--- config.mk ---
export PLATFORM = ihp-sg13g2
export DESIGN_NAME = usb_buffer_arbiter_flat
export DESIGN_NICKNAME = d
export VERILOG_FILES = /design/src/rtl/usb_buffer_pkg.sv /design/src/rtl/usb_buffer_arbiter_if.sv /design/src/rtl/usb_buffer_arbiter_round_robin_pick.sv /design/src/rtl/usb_buffer_arbiter.sv /design/src/flat_wrapper.sv
export SDC_FILE = /design/constraint.sdc
export NUM_CORES = 1
export LEC_CHECK = 0
export ABC_AREA = 0
export BUFFER_PORTS_ARGS = -buffer_cell sg13g2_buf_2
export CORE_MARGIN = 17
export CORE_UTILIZATION = 37
export CTS_CLUSTER_DIAMETER = 80
export CTS_CLUSTER_SIZE = 6
export DETAILED_ROUTE_END_ITERATION = 7
export PLACE_DENSITY = 0.9
export SETUP_SLACK_MARGIN = 0.3
export SYNTH_ARGS = -nofsm -noshare
export SYNTH_HDL_FRONTEND = slang
export SYNTH_SLANG_ARGS = --single-unit
--- constraint.sdc ---
create_clock -name clk24 -period 1.5 [get_ports clk24]
set_input_delay 0.075 -clock clk24 [delete_from_list [all_inputs] [get_ports clk24]]
set_output_delay 0.075 -clock clk24 [all_outputs]
set_load 0.01 [all_outputs]
--- src/rtl/usb_buffer_pkg.sv ---
// Shared definitions for the USB packet buffer arbiter: FSM encoding and
// the buffer geometry / bus window constants used by the surrounding SoC.
package usb_buffer_pkg;

    // OPEN: round-robin between CPU and USB. LOCKED: USB owns the buffer.
    typedef enum logic {
        ST_OPEN   = 1'b0,
        ST_LOCKED = 1'b1
    } arb_state_e;

    localparam int          USB_PACKET_BUFFER_WORDS = 256;
    localparam logic [31:0] USB_BUFFER_BASE_ADDR    = 32'hc000_0000;

endpackage

--- src/rtl/usb_buffer_arbiter_if.sv ---
// Bundle of every requester, RAM and debug signal around the buffer arbiter.
// Handshake: a requester holds *_req with address/sections/data stable; the
// access happens in the cycle *_grant is high (combinational, same cycle).
// A granted read (sections == 0) returns *_read_valid/*_read_value exactly
// one cycle later. Dropping *_req before a grant withdraws the request.
interface usb_buffer_arbiter_if
    import usb_buffer_pkg::*;
#(
    parameter int ADDR_WIDTH = 8,
    parameter int DATA_WIDTH = 32
);
    localparam int SEC_WIDTH = DATA_WIDTH / 8;

    logic                  cpu_req;
    logic [ADDR_WIDTH-1:0] cpu_addr;
    logic [SEC_WIDTH-1:0]  cpu_write_sections;
    logic [DATA_WIDTH-1:0] cpu_write_value;
    logic                  cpu_grant;
    logic                  cpu_read_valid;
    logic [DATA_WIDTH-1:0] cpu_read_value;

    logic                  usb_req;
    logic [ADDR_WIDTH-1:0] usb_addr;
    logic [SEC_WIDTH-1:0]  usb_write_sections;
    logic [DATA_WIDTH-1:0] usb_write_value;
    logic                  usb_lock;
    logic                  usb_grant;
    logic                  usb_read_valid;
    logic [DATA_WIDTH-1:0] usb_read_value;
    logic                  usb_locked;

    logic                  ram_enable;
    logic [ADDR_WIDTH-1:0] ram_addr;
    logic [SEC_WIDTH-1:0]  ram_write_sections;
    logic [DATA_WIDTH-1:0] ram_write_value;
    logic [DATA_WIDTH-1:0] ram_read_value;

    arb_state_e            dbg_state;
    logic                  dbg_ptr_usb;

    // Arbiter side.
    modport slave (
        input  cpu_req, cpu_addr, cpu_write_sections, cpu_write_value,
        output cpu_grant, cpu_read_valid, cpu_read_value,
        input  usb_req, usb_addr, usb_write_sections, usb_write_value, usb_lock,
        output usb_grant, usb_read_valid, usb_read_value, usb_locked,
        output ram_enable, ram_addr, ram_write_sections, ram_write_value,
        input  ram_read_value,
        output dbg_state, dbg_ptr_usb
    );

    // Requester / RAM side.
    modport master (
        output cpu_req, cpu_addr, cpu_write_sections, cpu_write_value,
        input  cpu_grant, cpu_read_valid, cpu_read_value,
        output usb_req, usb_addr, usb_write_sections, usb_write_value, usb_lock,
        input  usb_grant, usb_read_valid, usb_read_value, usb_locked,
        input  ram_enable, ram_addr, ram_write_sections, ram_write_value,
        output ram_read_value,
        input  dbg_state, dbg_ptr_usb
    );
endinterface

--- src/rtl/usb_buffer_arbiter_round_robin_pick.sv ---
// Two-way round-robin pick. Side A is the CPU, side B the USB engine.
// The pointer names the side that wins the next contended cycle and is
// moved to the opposite side of whoever was granted.
module round_robin_pick (
    input  logic clk_i,
    input  logic rst_ni,
    input  logic en_i,
    input  logic req_a_i,
    input  logic req_b_i,
    input  logic force_a_i,
    output logic grant_a_o,
    output logic grant_b_o,
    output logic ptr_b_o
);
    logic ptr_b_q;
    logic ptr_b_d;

    // Grant decision and pointer update; a forced reset of the pointer to
    // side A wins over any grant-driven update.
    always_comb begin
        grant_a_o = 1'b0;
        grant_b_o = 1'b0;
        if (en_i) begin
            if (req_a_i && req_b_i) begin
                grant_a_o = !ptr_b_q;
                grant_b_o = ptr_b_q;
            end else begin
                grant_a_o = req_a_i;
                grant_b_o = req_b_i;
            end
        end
        ptr_b_d = ptr_b_q;
        if (force_a_i) begin
            ptr_b_d = 1'b0;
        end else if (grant_a_o) begin
            ptr_b_d = 1'b1;
        end else if (grant_b_o) begin
            ptr_b_d = 1'b0;
        end
    end

    // Pointer register; CPU has priority out of reset.
    always_ff @(posedge clk_i or negedge rst_ni) begin
        if (!rst_ni) begin
            ptr_b_q <= 1'b0;
        end else begin
            ptr_b_q <= ptr_b_d;
        end
    end

    assign ptr_b_o = ptr_b_q;
endmodule

--- src/rtl/usb_buffer_arbiter.sv ---
// Shares the single-port USB packet buffer RAM between the CPU bus window
// and the USB packet engine. Round-robin in OPEN; in LOCKED the USB engine
// owns the RAM, except that after MAX_LOCK_CYCLES USB grants one waiting
// CPU access is let through so the CPU cannot starve.
module usb_buffer_arbiter
    import usb_buffer_pkg::*;
#(
    parameter int ADDR_WIDTH      = 8,
    parameter int DATA_WIDTH      = 32,
    parameter int MAX_LOCK_CYCLES = 64
) (
    input logic                 clk24,
    input logic                 reset_n,
    usb_buffer_arbiter_if.slave bus
);
    localparam int             CNT_W   = $clog2(MAX_LOCK_CYCLES + 1);
    localparam logic [CNT_W-1:0] CNT_MAX = CNT_W'(MAX_LOCK_CYCLES);

    arb_state_e       state_q, state_d;
    logic [CNT_W-1:0] cnt_q, cnt_d;
    logic             rd_cpu_q, rd_cpu_d;
    logic             rd_usb_q, rd_usb_d;

    logic cpu_grant;
    logic usb_grant;
    logic pick_en;
    logic pick_cpu;
    logic pick_usb;
    logic lock_drop;
    logic ptr_usb;

    // Grants are gated by reset_n so they fall the instant reset asserts.
    assign pick_en = reset_n && (state_q == ST_OPEN);

    round_robin_pick u_pick (
        .clk_i     (clk24),
        .rst_ni    (reset_n),
        .en_i      (pick_en),
        .req_a_i   (bus.cpu_req),
        .req_b_i   (bus.usb_req),
        .force_a_i (lock_drop),
        .grant_a_o (pick_cpu),
        .grant_b_o (pick_usb),
        .ptr_b_o   (ptr_usb)
    );

    // Lock FSM: next state, lock counter and the grant actually issued.
    // Dropping the lock never grants the CPU in the same cycle; the CPU
    // competes again in OPEN from the following cycle.
    always_comb begin
        state_d   = state_q;
        cnt_d     = cnt_q;
        cpu_grant = 1'b0;
        usb_grant = 1'b0;
        lock_drop = 1'b0;
        if (reset_n) begin
            case (state_q)
                ST_OPEN: begin
                    cpu_grant = pick_cpu;
                    usb_grant = pick_usb;
                    if (pick_usb && bus.usb_lock) begin
                        state_d = ST_LOCKED;
                        cnt_d   = CNT_W'(1);
                    end
                end
                ST_LOCKED: begin
                    if (!bus.usb_lock) begin
                        usb_grant = bus.usb_req;
                        state_d   = ST_OPEN;
                        cnt_d     = '0;
                        lock_drop = 1'b1;
                    end else if ((cnt_q == CNT_MAX) && bus.cpu_req) begin
                        cpu_grant = 1'b1;
                        cnt_d     = '0;
                    end else if (bus.usb_req) begin
                        usb_grant = 1'b1;
                        if (cnt_q != CNT_MAX) begin
                            cnt_d = cnt_q + CNT_W'(1);
                        end
                    end
                end
                default: state_d = ST_OPEN;
            endcase
        end
    end

    // Read-owner flags: remember who issued a read so its data is routed
    // back the cycle after the grant.
    always_comb begin
        rd_cpu_d = cpu_grant && !(|bus.cpu_write_sections);
        rd_usb_d = usb_grant && !(|bus.usb_write_sections);
    end

    // State, counter and read-owner registers.
    always_ff @(posedge clk24 or negedge reset_n) begin
        if (!reset_n) begin
            state_q  <= ST_OPEN;
            cnt_q    <= '0;
            rd_cpu_q <= 1'b0;
            rd_usb_q <= 1'b0;
        end else begin
            state_q  <= state_d;
            cnt_q    <= cnt_d;
            rd_cpu_q <= rd_cpu_d;
            rd_usb_q <= rd_usb_d;
        end
    end

    // RAM request mux; idle cycles drive all-zero address/sections/data.
    always_comb begin
        bus.ram_enable         = cpu_grant | usb_grant;
        bus.ram_addr           = '0;
        bus.ram_write_sections = '0;
        bus.ram_write_value    = '0;
        if (cpu_grant) begin
            bus.ram_addr           = bus.cpu_addr;
            bus.ram_write_sections = bus.cpu_write_sections;
            bus.ram_write_value    = bus.cpu_write_value;
        end else if (usb_grant) begin
            bus.ram_addr           = bus.usb_addr;
            bus.ram_write_sections = bus.usb_write_sections;
            bus.ram_write_value    = bus.usb_write_value;
        end
    end

    // Requester-facing outputs; read data only reaches the read owner.
    always_comb begin
        bus.cpu_grant      = cpu_grant;
        bus.usb_grant      = usb_grant;
        bus.cpu_read_valid = rd_cpu_q;
        bus.usb_read_valid = rd_usb_q;
        bus.cpu_read_value = rd_cpu_q ? bus.ram_read_value : '0;
        bus.usb_read_value = rd_usb_q ? bus.ram_read_value : '0;
        bus.usb_locked     = (state_q == ST_LOCKED);
        bus.dbg_state      = state_q;
        bus.dbg_ptr_usb    = ptr_usb;
    end
endmodule

--- src/flat_wrapper.sv ---
// flat-port wrapper written by rule: the top's interface ports become plain ports
module usb_buffer_arbiter_flat import usb_buffer_pkg::*;
#(
    parameter int ADDR_WIDTH      = 8,
    parameter int DATA_WIDTH      = 32,
    parameter int MAX_LOCK_CYCLES = 64
)
  (clk24, reset_n, bus_cpu_req, bus_cpu_addr, bus_cpu_write_sections, bus_cpu_write_value, bus_cpu_grant, bus_cpu_read_valid, bus_cpu_read_value, bus_usb_req, bus_usb_addr, bus_usb_write_sections, bus_usb_write_value, bus_usb_lock, bus_usb_grant, bus_usb_read_valid, bus_usb_read_value, bus_usb_locked, bus_ram_enable, bus_ram_addr, bus_ram_write_sections, bus_ram_write_value, bus_ram_read_value, bus_dbg_state, bus_dbg_ptr_usb);
  usb_buffer_arbiter_if #(.ADDR_WIDTH(ADDR_WIDTH), .DATA_WIDTH(DATA_WIDTH)) bus_i ();
  input logic clk24;
  input logic reset_n;
  input wire logic [$bits(bus_i.cpu_req)-1:0] bus_cpu_req;
  input wire logic [$bits(bus_i.cpu_addr)-1:0] bus_cpu_addr;
  input wire logic [$bits(bus_i.cpu_write_sections)-1:0] bus_cpu_write_sections;
  input wire logic [$bits(bus_i.cpu_write_value)-1:0] bus_cpu_write_value;
  output wire logic [$bits(bus_i.cpu_grant)-1:0] bus_cpu_grant;
  output wire logic [$bits(bus_i.cpu_read_valid)-1:0] bus_cpu_read_valid;
  output wire logic [$bits(bus_i.cpu_read_value)-1:0] bus_cpu_read_value;
  input wire logic [$bits(bus_i.usb_req)-1:0] bus_usb_req;
  input wire logic [$bits(bus_i.usb_addr)-1:0] bus_usb_addr;
  input wire logic [$bits(bus_i.usb_write_sections)-1:0] bus_usb_write_sections;
  input wire logic [$bits(bus_i.usb_write_value)-1:0] bus_usb_write_value;
  input wire logic [$bits(bus_i.usb_lock)-1:0] bus_usb_lock;
  output wire logic [$bits(bus_i.usb_grant)-1:0] bus_usb_grant;
  output wire logic [$bits(bus_i.usb_read_valid)-1:0] bus_usb_read_valid;
  output wire logic [$bits(bus_i.usb_read_value)-1:0] bus_usb_read_value;
  output wire logic [$bits(bus_i.usb_locked)-1:0] bus_usb_locked;
  output wire logic [$bits(bus_i.ram_enable)-1:0] bus_ram_enable;
  output wire logic [$bits(bus_i.ram_addr)-1:0] bus_ram_addr;
  output wire logic [$bits(bus_i.ram_write_sections)-1:0] bus_ram_write_sections;
  output wire logic [$bits(bus_i.ram_write_value)-1:0] bus_ram_write_value;
  input wire logic [$bits(bus_i.ram_read_value)-1:0] bus_ram_read_value;
  output wire logic [$bits(bus_i.dbg_state)-1:0] bus_dbg_state;
  output wire logic [$bits(bus_i.dbg_ptr_usb)-1:0] bus_dbg_ptr_usb;
  assign bus_i.cpu_req = bus_cpu_req;
  assign bus_i.cpu_addr = bus_cpu_addr;
  assign bus_i.cpu_write_sections = bus_cpu_write_sections;
  assign bus_i.cpu_write_value = bus_cpu_write_value;
  assign bus_cpu_grant = bus_i.cpu_grant;
  assign bus_cpu_read_valid = bus_i.cpu_read_valid;
  assign bus_cpu_read_value = bus_i.cpu_read_value;
  assign bus_i.usb_req = bus_usb_req;
  assign bus_i.usb_addr = bus_usb_addr;
  assign bus_i.usb_write_sections = bus_usb_write_sections;
  assign bus_i.usb_write_value = bus_usb_write_value;
  assign bus_i.usb_lock = bus_usb_lock;
  assign bus_usb_grant = bus_i.usb_grant;
  assign bus_usb_read_valid = bus_i.usb_read_valid;
  assign bus_usb_read_value = bus_i.usb_read_value;
  assign bus_usb_locked = bus_i.usb_locked;
  assign bus_ram_enable = bus_i.ram_enable;
  assign bus_ram_addr = bus_i.ram_addr;
  assign bus_ram_write_sections = bus_i.ram_write_sections;
  assign bus_ram_write_value = bus_i.ram_write_value;
  assign bus_i.ram_read_value = bus_ram_read_value;
  assign bus_dbg_state = bus_i.dbg_state;
  assign bus_dbg_ptr_usb = bus_i.dbg_ptr_usb;
  usb_buffer_arbiter #(.ADDR_WIDTH(ADDR_WIDTH), .DATA_WIDTH(DATA_WIDTH), .MAX_LOCK_CYCLES(MAX_LOCK_CYCLES)) u_core (.clk24(clk24), .reset_n(reset_n), .bus(bus_i));
endmodule
==> reports/metrics.yaml, run 1 <==
cts_buffer_depth: 2
routed_wl_um: 15590
syn_to_final_growth_pct: 88.15
hold_viol: 0
grt_pass1_wl_um: 21510
grt_use_total: 0.1211
cts_tree: "done"
drc: 0
ys_ff_latch: 11
clock.fmax_ghz: 0.6912
maxCapViolCount: 0
fp.dieW_um: 126.6
synth_xor_area_frac: 0
synthMuxAreaShare: 0.005724
cts_root_buffer: "buf_4"
switching_share: 0.3540
comb_power_share: 0.559
ys_types: 30
yosysWarnings: 1
tightest_slew_ps: 236.9
fin_skew_ps: 0.9056
synth-simple-area-share: 0.3440
p_leak_nw: 187.5
hold_class: "primary input to register"
placed_cells_incl_taps: 561
route.vias.total: 3188
dp_hpwl_um: 12970
arrival_ps: 1370
antenna_left: 0
slew_violations: 0
fin_crit_sh: 0.9645
die-area_um2: 16020
synth-compound-area-share: 0.3091
core-area_um2: 8012
power_per_cell_area_nw_per_um2: 241.9
post-route-util: 0.7443
status: "finished clean"
well_tap_count: 0
grt_setup_unrepaired: "true"
ir_drop_v: 0.002611
viasPerCell: 5.313
cts_buffers: 3
gp_congestion: 0.6030
period_minus_slack_ps: 1447
relSlewSlack: 0.9055
syn_area_per_cell_um2: 10.19
p_int_mw: 0.9317
ys_dominant_reg_cell: "dfrbpq_1"
p_switching_mw: 0.5108
first_pass_iters: 4
syn_nets: 436
synth_comb_area_leader: "simple AND/OR/NAND/NOR gates"
syn_inst: 311
critPathRequiredTime_ps: 1420
wl_per_cell_um: 25.99
crit_path_start_kind: "register"
numPortBuffers: 240
cts_sinks: 11
finalSetupTns_ps: 0
fill_cells: 369
crit_type: "register to output pin"
htree_levels: 1
seq_area_frac_synth: 0.1700
synth.cell_area_um2: 3170
ctsHoldBuffers: 0
antenna_cells: 0
grt_pass1_vias: 2948
clkLatencyLatePin_ps: 170
die_y_um: 126.6
nNetsFinal: 726
start_util: 0.3956
drt-initial-drc-count: 234
drive_gt1_frac: 0.4817
grt_remaining_overflow: 0
pin_count: 241
clkPwrFrac: 0.099
num_rows: 23
final_cells: 600
crit_fanout: 8
seqPwrFrac: 0.342
grt_max_degree: 9
antenna_found_initial: 0
end_kind: "output pin"
finalSetupViolations: 0
path_clk_slew_ps: 40
drv_fanout: 0
timing repair:
item                                    4_1_cts  5_1_grt
endpoints found under the setup margin       53       54
setup buffers                                26        9
pin swaps                                    22       22
resized for setup                            37       19
flip-flops by register name (all words and copies together), names as in the netlist:
| register | flops |
|---|---|
| u_core.bus.dbg_state | 1 |
| u_core.u_pick.ptr_b_o | 1 |
| u_core.bus.cpu_read_valid | 1 |
| u_core.bus.usb_read_valid | 1 |
| u_core.cnt_q | 7 |
layout make-up:
cell class	count	area, um^2	share of cell area
inverters	51	279.4	0.04685
flip-flops and latches	11	551.6	0.09249
multi-input cells	221	2126	0.3566
clock inverters	1	5.443	0.0009127
repair buffers	313	2957	0.4959
clock buffers	3	43.55	0.007301
critical path: stages, from the launching register on:
cell and delay [ps]:
dfrbpq_2 210, nor3_2 120, nand4_1 170, buf_1 120, nor2_2 50, o21ai_1 90
buf_4 120, buf_8 90, o21ai_1 100, buf_2 120
routing by layer:
layer	vias to the layer above	global-route usage	share of wire	wire (um)
Metal5	-	0	0	0
Metal4	0	0.002959	0.060	933
Metal3	148	0.1943	0.48	7486
Metal2	1436	0.2994	0.46	7171
Metal1	1604	-	-	-
kinds of logic (layout without fill, tap and decap cells):
| kind of cell | Yosys count | in the layout |
|---|---|---|
| buf+inv | 79 | 368 |
| compound gates | 106 | 106 |
| flops | 11 | 11 |
| mux | 1 | 1 |
| simple gates | 114 | 114 |
cell usage in the layout (no fill, tap or decap), drive strengths merged:
master,instances
mux2,1
a22oi,1
o21ai,96
a21oi,5
nor2,6
or3,4
buf,316
nor4,7
and2,68
a221oi,1
or2,2
and4,1
inv,52
nor2b,3
dfrbpq,11
nand2b,5
a21o,3
nand3,6
or4,2
nor3,4
nand2,2
nand3b,1
nand4,3
path summary, 6_finish.rpt:
| kind | start | endpoint | slack [ps] | cells past startpoint |
|---|---|---|---|---|
| max | u_core.cnt_q[2] | bus_ram_write_value[16] | 50 | 9 |
| min | bus_usb_write_sections[3] | u_core.bus.usb_read_valid | 110 | 3 |
| max reg2reg | u_core.cnt_q[2] | u_core.cnt_q[0] | 60 | 13 |
| min reg2reg | u_core.u_pick.ptr_b_o | u_core.u_pick.ptr_b_o | 350 | 2 |
| max in group asynchronous | reset_n | u_core.cnt_q[3] | 920 | 3 |
| min in group asynchronous | reset_n | u_core.u_pick.ptr_b_o | 270 | 2 |
cells in the mapped netlist (4+ instances only):
master | instances | area [um^2]
nor4_1 | 7 | 76.20
or3_1 | 4 | 50.80
a21oi_1 | 5 | 45.36
and2_1 | 68 | 616.9
nand2b_1 | 5 | 45.36
nand3_1 | 6 | 54.43
inv_1 | 51 | 277.6
nor2_1 | 5 | 36.29
buf_1 | 21 | 152.4
o21ai_1 | 96 | 870.9
dfrbpq_1 | 11 | 538.9
metrics by stage:
stage	power (mW)	area (um^2)	setup WS, ps	hold WS [ps]
final	1.443	5964	53.24	108.2
after global routing	1.525	5964	-54.98	109.8
after CTS	1.383	5761	194.5	99.98
after detailed placement	1.179	5374	117.2	284.1
after global placement	1.156	5374	182.8	281.1
after floorplan	0.8240	3170	408.9	147.3
power groups by stage:
stage	Combinational [mW]	Clock (mW)	Sequential, mW
floorplan	0.335	0	0.489
global placement	0.669	0	0.487
detailed placement	0.691	0	0.488
CTS	0.749	0.144	0.490
global route	0.873	0.154	0.499
finish	0.807	0.142	0.493
Note: power is estimated with default switching activity, not from simulation.
==> run 2: changes to the inputs <==
- CORE_ASPECT_RATIO: unset -> 1.5
==> run 2 against run 1 <==
The run now ends with setup timing unresolved. First-iteration DRC count up 39%. Critical path type is now register to register. Worst setup slack worse by 150 ps. Non-clock buffer count up 17. Wire length up 12%. Critical endpoint is now u_core.cnt_q[0]. Core utilization up 5.3 points. Cell area up 9.7%.
==> reports/metrics.yaml, run 2 (synthesis results as in run 1) <==
status: "complete, but fails checks"
violations: "setup timing"
syn_to_final_growth_pct: 106.4
crit_path_start_kind: "register"
p_int_mw: 1.049
post-route-util: 0.7969
p_switching_mw: 0.5734
cts_buffers: 3
timing.rr.end: "u_core.cnt_q[0]"
largest_register_ffs: 7
grt_pass1_wl_um: 22540
placed_cells_incl_taps: 567
power_per_cell_area_nw_per_um2: 248.1
layout_common_cells: "257 x buf_2, 96 x o21ai_1, 68 x and2_1"
die-area_um2: 16150
drv_fanout: 0
drc: 0
well_tap_count: 0
seqPwrFrac: 0.300
dp_hpwl_um: 12370
pre_cts_ws_ps: 155.4
grt_pass1_vias: 3152
fin_crit_sh: 1.064
pin_count: 241
crit_type: "register to register"
cts_tree: "done"
drive_gt1_frac: 0.4992
comb_power_share: 0.612
num_rows: 29
maxCapViolCount: 0
grt_setup_unrepaired: "true"
start_util: 0.3862
period_minus_slack_ps: 1597
reg2reg_depth: 15
hold_viol: 0
largest-register: "u_core.cnt_q"
drt-initial-drc-count: 326
ir_drop_v: 0.003216
final_common_cell: "buf_2"
hp-start: "bus_cpu_write_sections[3]"
slew_violations: 0
grt_remaining_overflow: 0
relSlewSlack: 0.9059
tightest_slew_ps: 235.8
hold_class: "primary input to register"
antenna_cells: 0
gp_congestion: 0.6855
fin_area_um2: 6541
nNetsFinal: 743
hold-path-endpoint: "u_core.bus.cpu_read_valid"
numPortBuffers: 240
antenna_found_initial: 0
end_kind: "register"
p_leak_nw: 183.4
switching_share: 0.3533
htree_levels: 1
crit_fanout: 3
fp.dieW_um: 109.6
die_y_um: 147.4
antenna_left: 0
fin_skew_ps: 5.998
finalPower_mw: 1.623
first_pass_iters: 5
holdPathStages: 3
viasPerCell: 5.739
arrival_ps: 1650
wl_per_cell_um: 28.43
path_clk_slew_ps: 50
grt_max_degree: 9
cts_sinks: 11
route.vias.total: 3541
cts_root_buffer: "buf_4"
clkLatencyLatePin_ps: 180
routed_wl_um: 17540
setup_ws_ps: -96.69
clock.fmax_ghz: 0.6263
clkPwrFrac: 0.089
r2r_start: "u_core.cnt_q[4]"
finalSetupViolations: 9
cts_buffer_depth: 2
core-area_um2: 8208
grt_use_total: 0.1267
final_cells: 617
r2r_slack_ps: -100
critPathRequiredTime_ps: 1550
dpl_cell_area_um2: 5434
## run 2: cell count changes in the layout (fill, tap and decap cells not counted), moves of 2 or more
cell	before	now
buf_4	5	7
buf_1	45	42
buf_8	13	18
buf_2	253	257
buf_16	0	9
## run 2: layout make-up
class	instances	area (um^2)
Clock inverter	1	5.443
Clock buffer	3	43.55
Inverter	51	290.3
Sequential cell	11	551.6
Multi-Input combinational cell	221	2123
Fill cell	326	1667
Timing Repair Buffer	330	3527
## run 2: critical path, cell delays in order (launching register included)
cell and delay, ps:
dfrbpq_2 200, nor3_2 130, nand4_1 150, buf_1 100
buf_2 70, buf_2 70, buf_2 80, buf_2 80
buf_2 70, buf_1 60, buf_1 70, buf_2 80
buf_8 70, nand2_2 40, o21ai_1 80, mux2_1 130
## run 2: what timing repair did
item | in CTS | in global routing
resized for setup | 60 | 34
setup buffers | 36 | 10
hold buffers | 0 | 0
pin swaps | 29 | 28
setup endpoints to repair | 56 | 56
cloned | 0 | 0
## run 2: how the worst max path moves through the flow
stage                          startpoint                 endpoint
after floorplan           u_core.cnt_q[4]  bus_ram_write_value[10]
after global placement    u_core.cnt_q[4]   bus_ram_write_value[5]
after detailed placement  u_core.cnt_q[4]   bus_ram_write_value[5]
after CTS                 u_core.cnt_q[3]          u_core.cnt_q[0]
after global routing      u_core.cnt_q[4]          u_core.cnt_q[0]
final                     u_core.cnt_q[4]          u_core.cnt_q[0]
## run 2: metrics by stage
stage	setup TNS, ps	hold slack (ps)
after global placement	0	274.8
final	-292.1	110.0
after CTS	0	95.01
after global routing	-1854	116.8
after detailed placement	0	275.3
after floorplan	0	147.3
## run 2: per-layer routing
metal	vias to the layer above	global-route usage	routed length (um)
Metal5	-	0	20
Metal1	1638	-	-
Metal3	277	0.1977	7780
Metal4	8	0.007815	1802
Metal2	1618	0.3186	7935
## run 2: power by group through the flow
stage | combinational (mW) | sequential [mW] | clock [mW]
final | 0.993 | 0.486 | 0.144
after global routing | 1.04 | 0.489 | 0.156
after CTS | 0.847 | 0.487 | 0.144
after detailed placement | 0.685 | 0.496 | 0
after global placement | 0.664 | 0.492 | 0
after floorplan | 0.335 | 0.489 | 0
==> run 3: changes to the inputs <==
- ABC_AREA: 0 -> 1
- CORE_MARGIN: 17 -> 24
- CORE_UTILIZATION: 37 -> 38
==> run 3 against run 2 <==
The flow now finishes without violations. Via count shrank 7.3%. Synthesized cell count increased by 20%. Clock skew decreased by 3.0 ps. Sequential power down 3%. Power decreased by 13%. Critical endpoint is now bus_ram_write_value[28]. First-iteration DRC count increased by 4.6%. Fmax up 10%. Clock power barely moved. Area after synthesis increased by 6.1%.
==> reports/metrics.yaml, run 3 <==
status: "finished clean"
syn_inst: 373
layout_common_cells: "248 x buf_2, 118 x inv_1, 105 x nand2_1"
gp_congestion: 0.6482
wl_per_cell_um: 26.43
path_clk_slew_ps: 50
antenna_left: 0
route.vias.total: 3282
finalSetupTns_ps: 0
synth_top_area_frac: 0.2893
largest_register_ffs: 7
die-area_um2: 20370
well_tap_count: 0
start_util: 0.3994
arrival_ps: 1380
seq_area_frac_synth: 0.1603
power_per_cell_area_nw_per_um2: 228.4
ys_ff_latch: 11
slowest_delay_ps: 190
grt_setup_unrepaired: "true"
syn_nets: 498
cts_root_buffer: "buf_4"
final_common_cell: "buf_2"
hold_viol: 0
synth.area.top_cells: "nand2_1 29%, inv_1 20%, dfrbpq_1 16%"
fp.dieW_um: 124.8
antenna_found_initial: 0
dp_hpwl_um: 13720
syn_to_final_growth_pct: 83.00
grt_max_degree: 9
cts_sinks: 11
r2r_slack_ps: 250
dr_wl_metal3_um: 8358
relSlewSlack: 0.9074
hold_class: "primary input to register"
drt-initial-drc-count: 341
crit_buf_inv: 5
yosys.area.top_type: "nand2_1"
metal2Wirelength_um: 7760
clkLatencyLatePin_ps: 170
drc: 0
fin_crit_sh: 0.9676
cts_buffers: 3
maxCapViolCount: 0
drv_fanout: 0
crit_chain: "inv_2, nand2_2, nor2_2, nand4_1, buf_1, nor2_2, nor2b_2, buf_8, buf_16, o21ai_1, buf_2"
p_leak_nw: 198.7
cp_num_cells: 11
antenna_cells: 0
timing.rr.end: "u_core.bus.cpu_read_valid"
grt_pass1_vias: 2962
slew_violations: 0
numPortBuffers: 240
crit_path_frequent_cell: "nor2_2"
crit_family: "buffers and inverters"
period_minus_slack_ps: 1451
holdPathStages: 2
crit_fanout: 8
synth.cell_area_um2: 3362
end_kind: "output pin"
largest-register: "u_core.cnt_q"
num_rows: 29
clock.fmax_ghz: 0.6890
reg2reg_depth: 11
hold-path-endpoint: "u_core.bus.cpu_read_valid"
hp-start: "bus_cpu_write_sections[3]"
grt_pass1_wl_um: 22580
synth_common_cells: "134 x nand2_1, 121 x inv_1, 53 x o21ai_1"
nNetsFinal: 778
pin_count: 241
crit_path_start_kind: "register"
yosysWarnings: 1
fin_skew_ps: 3.012
cpMaxStageDelayCell: "dfrbpq_2"
first_pass_iters: 5
ctsHoldBuffers: 0
grt_use_total: 0.1031
setup_ws_ps: 48.61
tightest_slew_ps: 232.2
syn_area_per_cell_um2: 9.014
htree_levels: 1
core-area_um2: 8419
dr_wl_metal4_um: 1111
r2r_start: "u_core.cnt_q[1]"
grt_remaining_overflow: 0
finalSetupViolations: 0
whs_ps: 41.75
drive_gt1_frac: 0.4939
viasPerCell: 5.034
ys_dominant_reg_cell: "dfrbpq_1"
critPathRequiredTime_ps: 1420
synth.most_common_cell: "nand2_1"
cts_tree: "done"
fill_cells: 413
ir_drop_v: 0.006798
routed_wl_um: 17230
ys_types: 22
crit_type: "register to output pin"
cts_buffer_depth: 2
pre_cts_ws_ps: 249.6
die_y_um: 163.2
[run 3: changes by cell type in the layout (fill, tap and decap cells not counted), moves of 5 or more]
cell     before  now
nand2_2       2   32
buf_2       257  248
nor4_1        6    1
nand2_1       0  105
and2_1       68    0
buf_8        18   11
buf_1        42   30
o21ai_1      96   53
inv_2         0    5
inv_1        51  118
[run 3: report_power, final]
group          total, mW  switching [mW]  internal [mW]
clock              0.144          0.0685         0.0756
sequential         0.470          0.0227          0.447
combinational      0.791           0.395          0.396
[run 3: per-stage QoR]
| step | util | cells | power [mW] | area, um^2 |
|---|---|---|---|---|
| 2_1_floorplan | - | 373 | 0.7759 | 3362 |
| 3_3_place_gp | 0.6422 | 623 | 1.021 | 5407 |
| 3_5_place_dp | 0.6422 | 623 | 1.039 | 5407 |
| 4_1_cts | 0.7047 | 641 | 1.321 | 5933 |
| 5_1_grt | 0.7308 | 652 | 1.480 | 6153 |
| 6_report | 0.7308 | 652 | 1.405 | 6153 |
[run 3: worst reg2reg max path, delay by kind of cell (launching register included)]
kind          cells  stage delay, ps
simple gates      6             490
buf+inv           5             430
flops             1             190
[run 3: layer usage]
metal   share of wire  global-route usage
Metal2           0.45              0.2338
Metal3           0.48              0.1812
Metal4          0.064            0.003232
Metal5        0.00012                   0
[run 3: what timing repair did]
action                                  4_1_cts  5_1_grt
endpoints found under the setup margin       49       55
pin swaps                                     9       12
resized for setup                            68       21
setup buffers                                14       11
[run 3: cells by family after synthesis]
logic type             count (synthesis)  synth area share
and+or+nand+nor                      160            0.3713
buffers and inverters                144            0.3114
AOI/OAI and AO/OA                     58            0.1570
DFF                                   11            0.1603
[run 3: layout make-up]
| cell class | instances | area [um^2] | share of cell area |
|---|---|---|---|
| inverters | 124 | 694.9 | 0.1129 |
| multi-input cells | 218 | 1887 | 0.3067 |
| clock buffers | 3 | 43.55 | 0.007078 |
| repair buffers | 295 | 2968 | 0.4825 |
| flip-flops and latches | 11 | 553.4 | 0.08994 |
| clock inverters | 1 | 5.443 | 0.0008847 |
[run 3: worst max path at each step]
stage | from | end | slack [ps]
6_report | u_core.cnt_q[1] | bus_ram_write_value[28] | 50
5_1_grt | u_core.cnt_q[1] | bus_ram_write_value[28] | -30
4_1_cts | u_core.cnt_q[1] | bus_ram_write_value[26] | 150
3_5_place_dp | u_core.cnt_q[4] | bus_ram_write_value[18] | 250
3_3_place_gp | u_core.cnt_q[4] | bus_ram_write_value[17] | 320
2_1_floorplan | u_core.cnt_q[4] | bus_ram_write_value[24] | 540
